==> src/rtl/axis_beam_combiner.sv <==
// axis_beam_combiner
// Sums NUM_CH complex AXI-Stream channels lane by lane into one complex output
// stream. The per-channel enable mask is only allowed to change on packet
// boundaries. Each sum is rounded, right-shifted and then saturated or wrapped.
// Two register stages: stage 1 holds the wide sums, stage 2 holds the scaled
// output. Throughput is one beat per cycle, with full backpressure.
//
// Ports:
//   clock, reset         rising-edge clock, asynchronous active-high reset
//   s_axis_*             NUM_CH input channels (valid/ready/last per channel,
//                        real/imag data packed channel-major, lane-minor)
//   ch_mask              requested channel enable, applied at packet boundaries
//   m_axis_*             combined output stream (tkeep all ones while valid)
//   tlast_err            sticky flag: enabled channels disagreed on tlast
//   beat_count           output beats transferred since reset (wraps)
module axis_beam_combiner #(
  parameter int NUM_CH       = 4,
  parameter int SAMPLES      = 8,
  parameter int SAMPLE_WIDTH = 16,
  parameter int SHIFT        = 2,
  parameter int SATURATE     = 1
) (
  input  logic                                   clock,
  input  logic                                   reset,
  input  logic [NUM_CH-1:0]                      s_axis_tvalid,
  output logic [NUM_CH-1:0]                      s_axis_tready,
  input  logic [NUM_CH*SAMPLES*SAMPLE_WIDTH-1:0] s_axis_real_tdata,
  input  logic [NUM_CH*SAMPLES*SAMPLE_WIDTH-1:0] s_axis_imag_tdata,
  input  logic [NUM_CH-1:0]                      s_axis_tlast,
  input  logic [NUM_CH-1:0]                      ch_mask,
  output logic [SAMPLES*SAMPLE_WIDTH-1:0]        m_axis_real_tdata,
  output logic [SAMPLES*SAMPLE_WIDTH-1:0]        m_axis_imag_tdata,
  output logic [SAMPLES*SAMPLE_WIDTH/8-1:0]      m_axis_tkeep,
  output logic                                   m_axis_tlast,
  output logic                                   m_axis_tvalid,
  input  logic                                   m_axis_tready,
  output logic                                   tlast_err,
  output logic [31:0]                            beat_count
);

  localparam int DW  = SAMPLES * SAMPLE_WIDTH;
  localparam int KW  = DW / 8;
  localparam int SW  = SAMPLE_WIDTH + $clog2(NUM_CH) + 1;  // adder width, cannot overflow
  localparam int RW  = SW + 1;                              // headroom for the rounding add
  localparam int RND = (1 << SHIFT) >> 1;                   // 2^(SHIFT-1), or 0 when SHIFT=0
  localparam logic signed [RW-1:0] RND_V   = RW'(RND);
  localparam logic signed [RW-1:0] SAT_MAX = {{(RW-SAMPLE_WIDTH+1){1'b0}}, {(SAMPLE_WIDTH-1){1'b1}}};
  localparam logic signed [RW-1:0] SAT_MIN = {{(RW-SAMPLE_WIDTH+1){1'b1}}, {(SAMPLE_WIDTH-1){1'b0}}};

  logic [NUM_CH-1:0]        active_mask;
  logic                     mask_init;     // high until the first post-reset edge loads the mask
  logic                     pipe_en, join_ok, accept;
  logic                     beat_last, last_mismatch;
  logic signed [SW-1:0]     sum_re [SAMPLES];
  logic signed [SW-1:0]     sum_im [SAMPLES];
  logic                     s1_valid, s1_last;
  logic signed [SW-1:0]     s1_re [SAMPLES];
  logic signed [SW-1:0]     s1_im [SAMPLES];

  function automatic logic signed [SW-1:0] sext(input logic [SAMPLE_WIDTH-1:0] x);
    return {{(SW-SAMPLE_WIDTH){x[SAMPLE_WIDTH-1]}}, x};
  endfunction

  // Round half toward +inf, arithmetic shift, then clamp or keep the LSBs.
  function automatic logic [SAMPLE_WIDTH-1:0] scale(input logic signed [SW-1:0] v);
    logic signed [RW-1:0] r;
    logic [SAMPLE_WIDTH-1:0] res;
    r = $signed({v[SW-1], v}) + RND_V;
    r = r >>> SHIFT;
    if (SATURATE != 0) begin
      if (r > SAT_MAX)      res = SAT_MAX[SAMPLE_WIDTH-1:0];
      else if (r < SAT_MIN) res = SAT_MIN[SAMPLE_WIDTH-1:0];
      else                  res = r[SAMPLE_WIDTH-1:0];
    end else begin
      res = r[SAMPLE_WIDTH-1:0];
    end
    return res;
  endfunction

  // Join and handshake. Disabled channels are always ready, so they drain.
  // Ready is held low during the mask-load cycle, so that no beat is drained
  // before the real mask is known.
  always_comb begin : join_logic
    pipe_en       = !m_axis_tvalid || m_axis_tready;
    join_ok       = ((s_axis_tvalid & active_mask) == active_mask);
    accept        = pipe_en && join_ok && (active_mask != '0) && !mask_init && !reset;
    s_axis_tready = '0;
    for (int c = 0; c < NUM_CH; c++) begin
      if (reset || mask_init)  s_axis_tready[c] = 1'b0;
      else if (active_mask[c]) s_axis_tready[c] = accept;
      else                     s_axis_tready[c] = 1'b1;
    end
  end

  // Beat tlast is taken from the lowest enabled channel; the mismatch flags disagreement.
  always_comb begin : tlast_join
    logic found, any_last, all_last;
    found     = 1'b0;
    any_last  = 1'b0;
    all_last  = 1'b1;
    beat_last = 1'b0;
    for (int c = 0; c < NUM_CH; c++) begin
      beat_last = (!found && active_mask[c]) ? s_axis_tlast[c] : beat_last;
      found     = found || active_mask[c];
      any_last  = any_last || (active_mask[c] && s_axis_tlast[c]);
      all_last  = all_last && (!active_mask[c] || s_axis_tlast[c]);
    end
    last_mismatch = any_last && !all_last;
  end

  // Per-lane sum of the sign-extended samples of enabled channels.
  always_comb begin : adder
    logic signed [SW-1:0] acc_re, acc_im;
    for (int i = 0; i < SAMPLES; i++) begin
      acc_re = {SW{1'b0}};
      acc_im = {SW{1'b0}};
      for (int c = 0; c < NUM_CH; c++) begin
        acc_re = acc_re + (active_mask[c] ?
                 sext(s_axis_real_tdata[(c*SAMPLES+i)*SAMPLE_WIDTH +: SAMPLE_WIDTH]) : {SW{1'b0}});
        acc_im = acc_im + (active_mask[c] ?
                 sext(s_axis_imag_tdata[(c*SAMPLES+i)*SAMPLE_WIDTH +: SAMPLE_WIDTH]) : {SW{1'b0}});
      end
      sum_re[i] = acc_re;
      sum_im[i] = acc_im;
    end
  end

  // Control state: packet-boundary mask reload, sticky tlast error, beat counter.
  always_ff @(posedge clock or posedge reset) begin
    if (reset) begin
      active_mask <= '0;
      mask_init   <= 1'b1;
      tlast_err   <= 1'b0;
      beat_count  <= 32'd0;
    end else begin
      if (mask_init) begin
        active_mask <= ch_mask;
        mask_init   <= 1'b0;
      end else if (accept && beat_last) begin
        active_mask <= ch_mask;   // the new mask applies from the next beat
      end
      if (accept && last_mismatch) tlast_err <= 1'b1;
      if (m_axis_tvalid && m_axis_tready) beat_count <= beat_count + 32'd1;
    end
  end

  // Two-stage data pipeline; both stages advance together whenever the output can move.
  always_ff @(posedge clock or posedge reset) begin
    if (reset) begin
      s1_valid          <= 1'b0;
      s1_last           <= 1'b0;
      m_axis_tvalid     <= 1'b0;
      m_axis_tlast      <= 1'b0;
      m_axis_tkeep      <= '0;
      m_axis_real_tdata <= '0;
      m_axis_imag_tdata <= '0;
      for (int i = 0; i < SAMPLES; i++) begin
        s1_re[i] <= '0;
        s1_im[i] <= '0;
      end
    end else if (pipe_en) begin
      s1_valid      <= accept;
      s1_last       <= beat_last;
      m_axis_tvalid <= s1_valid;
      m_axis_tlast  <= s1_valid && s1_last;
      m_axis_tkeep  <= {KW{s1_valid}};
      for (int i = 0; i < SAMPLES; i++) begin
        if (accept) begin
          s1_re[i] <= sum_re[i];
          s1_im[i] <= sum_im[i];
        end
        if (s1_valid) begin
          m_axis_real_tdata[i*SAMPLE_WIDTH +: SAMPLE_WIDTH] <= scale(s1_re[i]);
          m_axis_imag_tdata[i*SAMPLE_WIDTH +: SAMPLE_WIDTH] <= scale(s1_im[i]);
        end
      end
    end
  end

endmodule

==> config.mk <==
export PLATFORM = ihp-sg13g2
export DESIGN_NAME = axis_beam_combiner
export DESIGN_NICKNAME = d
export VERILOG_FILES = /design/src/rtl/axis_beam_combiner.sv
export SDC_FILE = /design/constraint.sdc
export NUM_CORES = 2
export LEC_CHECK = 0
export ABC_AREA = 1
export ABC_CLOCK_PERIOD_IN_PS = 24200
export BUFFER_PORTS_ARGS = -buffer_cell sg13g2_buf_2
export CAP_MARGIN = 0
export CORE_ASPECT_RATIO = 0.5
export CORE_UTILIZATION = 53
export CTS_BUF_LIST = sg13g2_buf_4
export DETAILED_ROUTE_END_ITERATION = 12
export PLACE_DENSITY = 0.81
export SLEW_MARGIN = 20
export SYNTH_ARGS = -nofsm -noshare
export SYNTH_HDL_FRONTEND = slang
export SYNTH_SLANG_ARGS = --single-unit
==> constraint.sdc <==
create_clock -name clock -period 24.2 [get_ports clock]
set_input_delay 7.26 -clock clock [delete_from_list [all_inputs] [get_ports clock]]
set_output_delay 7.26 -clock clock [all_outputs]
set_load 0.02 [all_outputs]
==> flow_summary.json <==
{
  "gp_congestion": 0.603,
  "synthesis.nets": 9450,
  "finalWirelength_um": 303000,
  "synthFlopType": "dfrbpq_1",
  "worstPathRequired_ns": 16.94,
  "path_max_fanout": 8,
  "synth_seq_cells": 570,
  "drv_slew": 0,
  "power_density_nw_per_um2": 38.0,
  "crit_end": "s_axis_tready[2]",
  "fmax_mhz": 62.8,
  "tns_ns": 0,
  "cts.clk_slew.worst_paths_ns": 0.05,
  "ctsResizeCount": 0,
  "period_minus_slack_ns": 15.93,
  "final_cell_mix": "nand2_1, buf_2, inv_1, nor2_1, xnor2_1",
  "p_int_mw": 2.72,
  "layout_commonest_cell": "nand2_1",
  "die_x_um": 652,
  "power.switching_mw": 1.57,
  "yosysSeqAreaShare_pct": 27.7,
  "dr.pass1.iters": 6,
  "grt-ovfl-total": 0,
  "layout_setup_ws_ns": 8.27,
  "syn2layout_area_growth_pct": 12.1,
  "cts_buffer_depth": 3,
  "final-hold-violation-count": 0,
  "start_util_pct": 53.5,
  "dieArea_um2": 224000,
  "track_usage_pct": 16.7,
  "antenna_found_initial": 8,
  "critical_path_class": "input pin to output pin",
  "fin_hold_ws_ns": 0.293,
  "cts_root_buf": "buf_4",
  "numCtsBuffers": 108,
  "rr_worst_depth": 33,
  "p_sw_share_pct": 36.6,
  "dp_hpwl_um": 270000,
  "wl_metal3_um": 121000,
  "remaining_drc_errors": 0,
  "final_cells": 10100,
  "postRouteAntennaNets": 0,
  "startpoint": "reset",
  "outcome": "finished, violations left",
  "grt_setup_unrepaired": "false",
  "nets": 11100,
  "wl_metal4_um": 28600,
  "pwr-share-clk_pct": 10.1,
  "worst_pin_slew_ns": 0.764,
  "violations": "fanout limit",
  "dpl_worst_slack_ns": 8.26,
  "die_y_um": 343,
  "drv_fanout": 2,
  "fin_crit_sh_pct": 65.8,
  "postCtsSetupBuffers": 0,
  "htreeDepth": 4,
  "start_kind": "input pin",
  "slew_headroom_pct": 69.5,
  "drtIter0Drc": 4809,
  "num_rows": 81,
  "tap_cells": 0,
  "r2r-start": "active_mask[0]",
  "end_kind": "output pin",
  "tritoncts": "built",
  "r2r_end": "s1_re[54]",
  "port_buffers": 1349,
  "fillers": 10800,
  "p_leak_nw": 5250,
  "hold_class": "flip-flop to flip-flop",
  "grt_first_pass_wirelength_um": 422000,
  "wl_metal2_um": 152000,
  "crit_arrival_ns": 8.67,
  "vias": 58900,
  "synthCells": 8411,
  "rrSetupSlack_ns": 19.27,
  "cts.sinks": 570,
  "syn_area_um2": 101000,
  "pwr-share-seq_pct": 46.8,
  "hold_buffers": 0,
  "drive_above_1_share_pct": 18.2,
  "drv_cap": 0,
  "placed_cells": 9920,
  "route.detailed.vias_per_inst": 5.84,
  "io-pin-count": 1350,
  "vdd_drop_max_v": 0.00211,
  "syn_area_per_cell_um2": 12.0,
  "insertion_delay_ns": 0.57,
  "post-route-util_pct": 59.9,
  "skew_ns": 0.0402,
  "p_comb_share_pct": 43.1,
  "yosys.cell_types.count": 35,
  "grt_max_degree": 17,
  "core-area_um2": 189000,
  "grt_pass1_vias": 54400,
  "wl_per_cell_um": 30.0,
  "ys_warn_count": 1,
  "setup_violations": 0
}
## through the flow
step,total power [mW],instance area [um2]
after floorplan,3.27,101000
after global placement,3.80,111000
after detailed placement,3.85,111000
after CTS,4.27,113000
after global routing,4.52,113000
final,4.30,113000
## synth_stat cells (all sizes together) (11+ instances only)
library cell | instances | area (um2)
buf | 280 | 5250
nand2 | 1884 | 14800
nand2b | 309 | 2850
a21oi | 714 | 6490
nor3 | 42 | 425
or2 | 15 | 136
inv | 1188 | 6490
o21ai | 327 | 2970
nand3b | 18 | 229
a21o | 13 | 165
dfrbpq | 570 | 27900
nor2b | 99 | 902
nor2 | 1183 | 8670
and2 | 34 | 308
xor2 | 456 | 6620
nand3 | 171 | 1550
a22oi | 250 | 2710
xnor2 | 837 | 12100
nand4 | 11 | 120
## cell families after synthesis
family | after synthesis | share of synthesized area [%]
xor gates and xnor gates | 1293 | 18.6
muxes | 2 | 0.0360
AOI/OAI and AO/OA | 1304 | 12.2
DFF | 570 | 27.7
other | 1 | 0.00720
and+or+nand+nor | 3773 | 29.8
buffers and inverters | 1468 | 11.6
## metal layers
metal / track usage, % / vias to the layer above / part of all wire, %
Metal5: 0.0661 / - / 0.28
Metal4: 1.86 / 66 / 9.4
Metal3: 24.9 / 2725 / 40
Metal2: 41.7 / 26500 / 50
Metal1: - / 29600 / -
## registers in the layout, summed over array words and instances (netlist names), 4 cells and up
| name | cells |
|---|---|
| beat_count | 32 |
| m_axis_imag_tdata | 128 |
| m_axis_real_tdata | 128 |
| s1_im | 136 |
| active_mask | 4 |
| s1_re | 136 |
## power groups by stage
stage               clock network (mW)  registers [mW]  logic [mW]
floorplan                            0            2.09        1.18
global placement                     0            2.01        1.78
detailed placement                   0            2.02        1.83
CTS                              0.426            2.01        1.84
global route                     0.467            2.04        2.02
finish                           0.435            2.01        1.85
## worst min-delay path by stage
stage                        start        endpoint  slack (ns)  cells after the start
floorplan                  s1_last    m_axis_tlast        0.27                      2
global placement    beat_count[31]  beat_count[31]        0.27                      1
detailed placement  beat_count[28]  beat_count[28]        0.28                      1
CTS                      tlast_err       tlast_err        0.29                      1
global route        beat_count[28]  beat_count[28]        0.30                      1
finish                   tlast_err       tlast_err        0.29                      1
## critical path, cell delays in order
cell     delay, ns
buf_2         0.09
inv_2         0.05
nand2_1       0.16
nor4_1        0.57
inv_1         0.26
o21ai_1       0.13
buf_2         0.15
## cell type report
| cell class | count | area, um2 | area share (%) |
|---|---|---|---|
| Multi-Input combinational cell | 6372 | 61200 | 54.1 |
| Sequential cell | 570 | 27900 | 24.7 |
| Timing Repair Buffer | 1789 | 15400 | 13.7 |
| Inverter | 1188 | 6490 | 5.74 |
| Clock buffer | 113 | 1640 | 1.45 |
| Clock inverter | 49 | 310 | 0.274 |
| Antenna cell | 4 | 21.8 | 0.0193 |
| Tie cell | 1 | 7.26 | 0.00642 |
No activity file was read; power rests on OpenSTA's default activity.
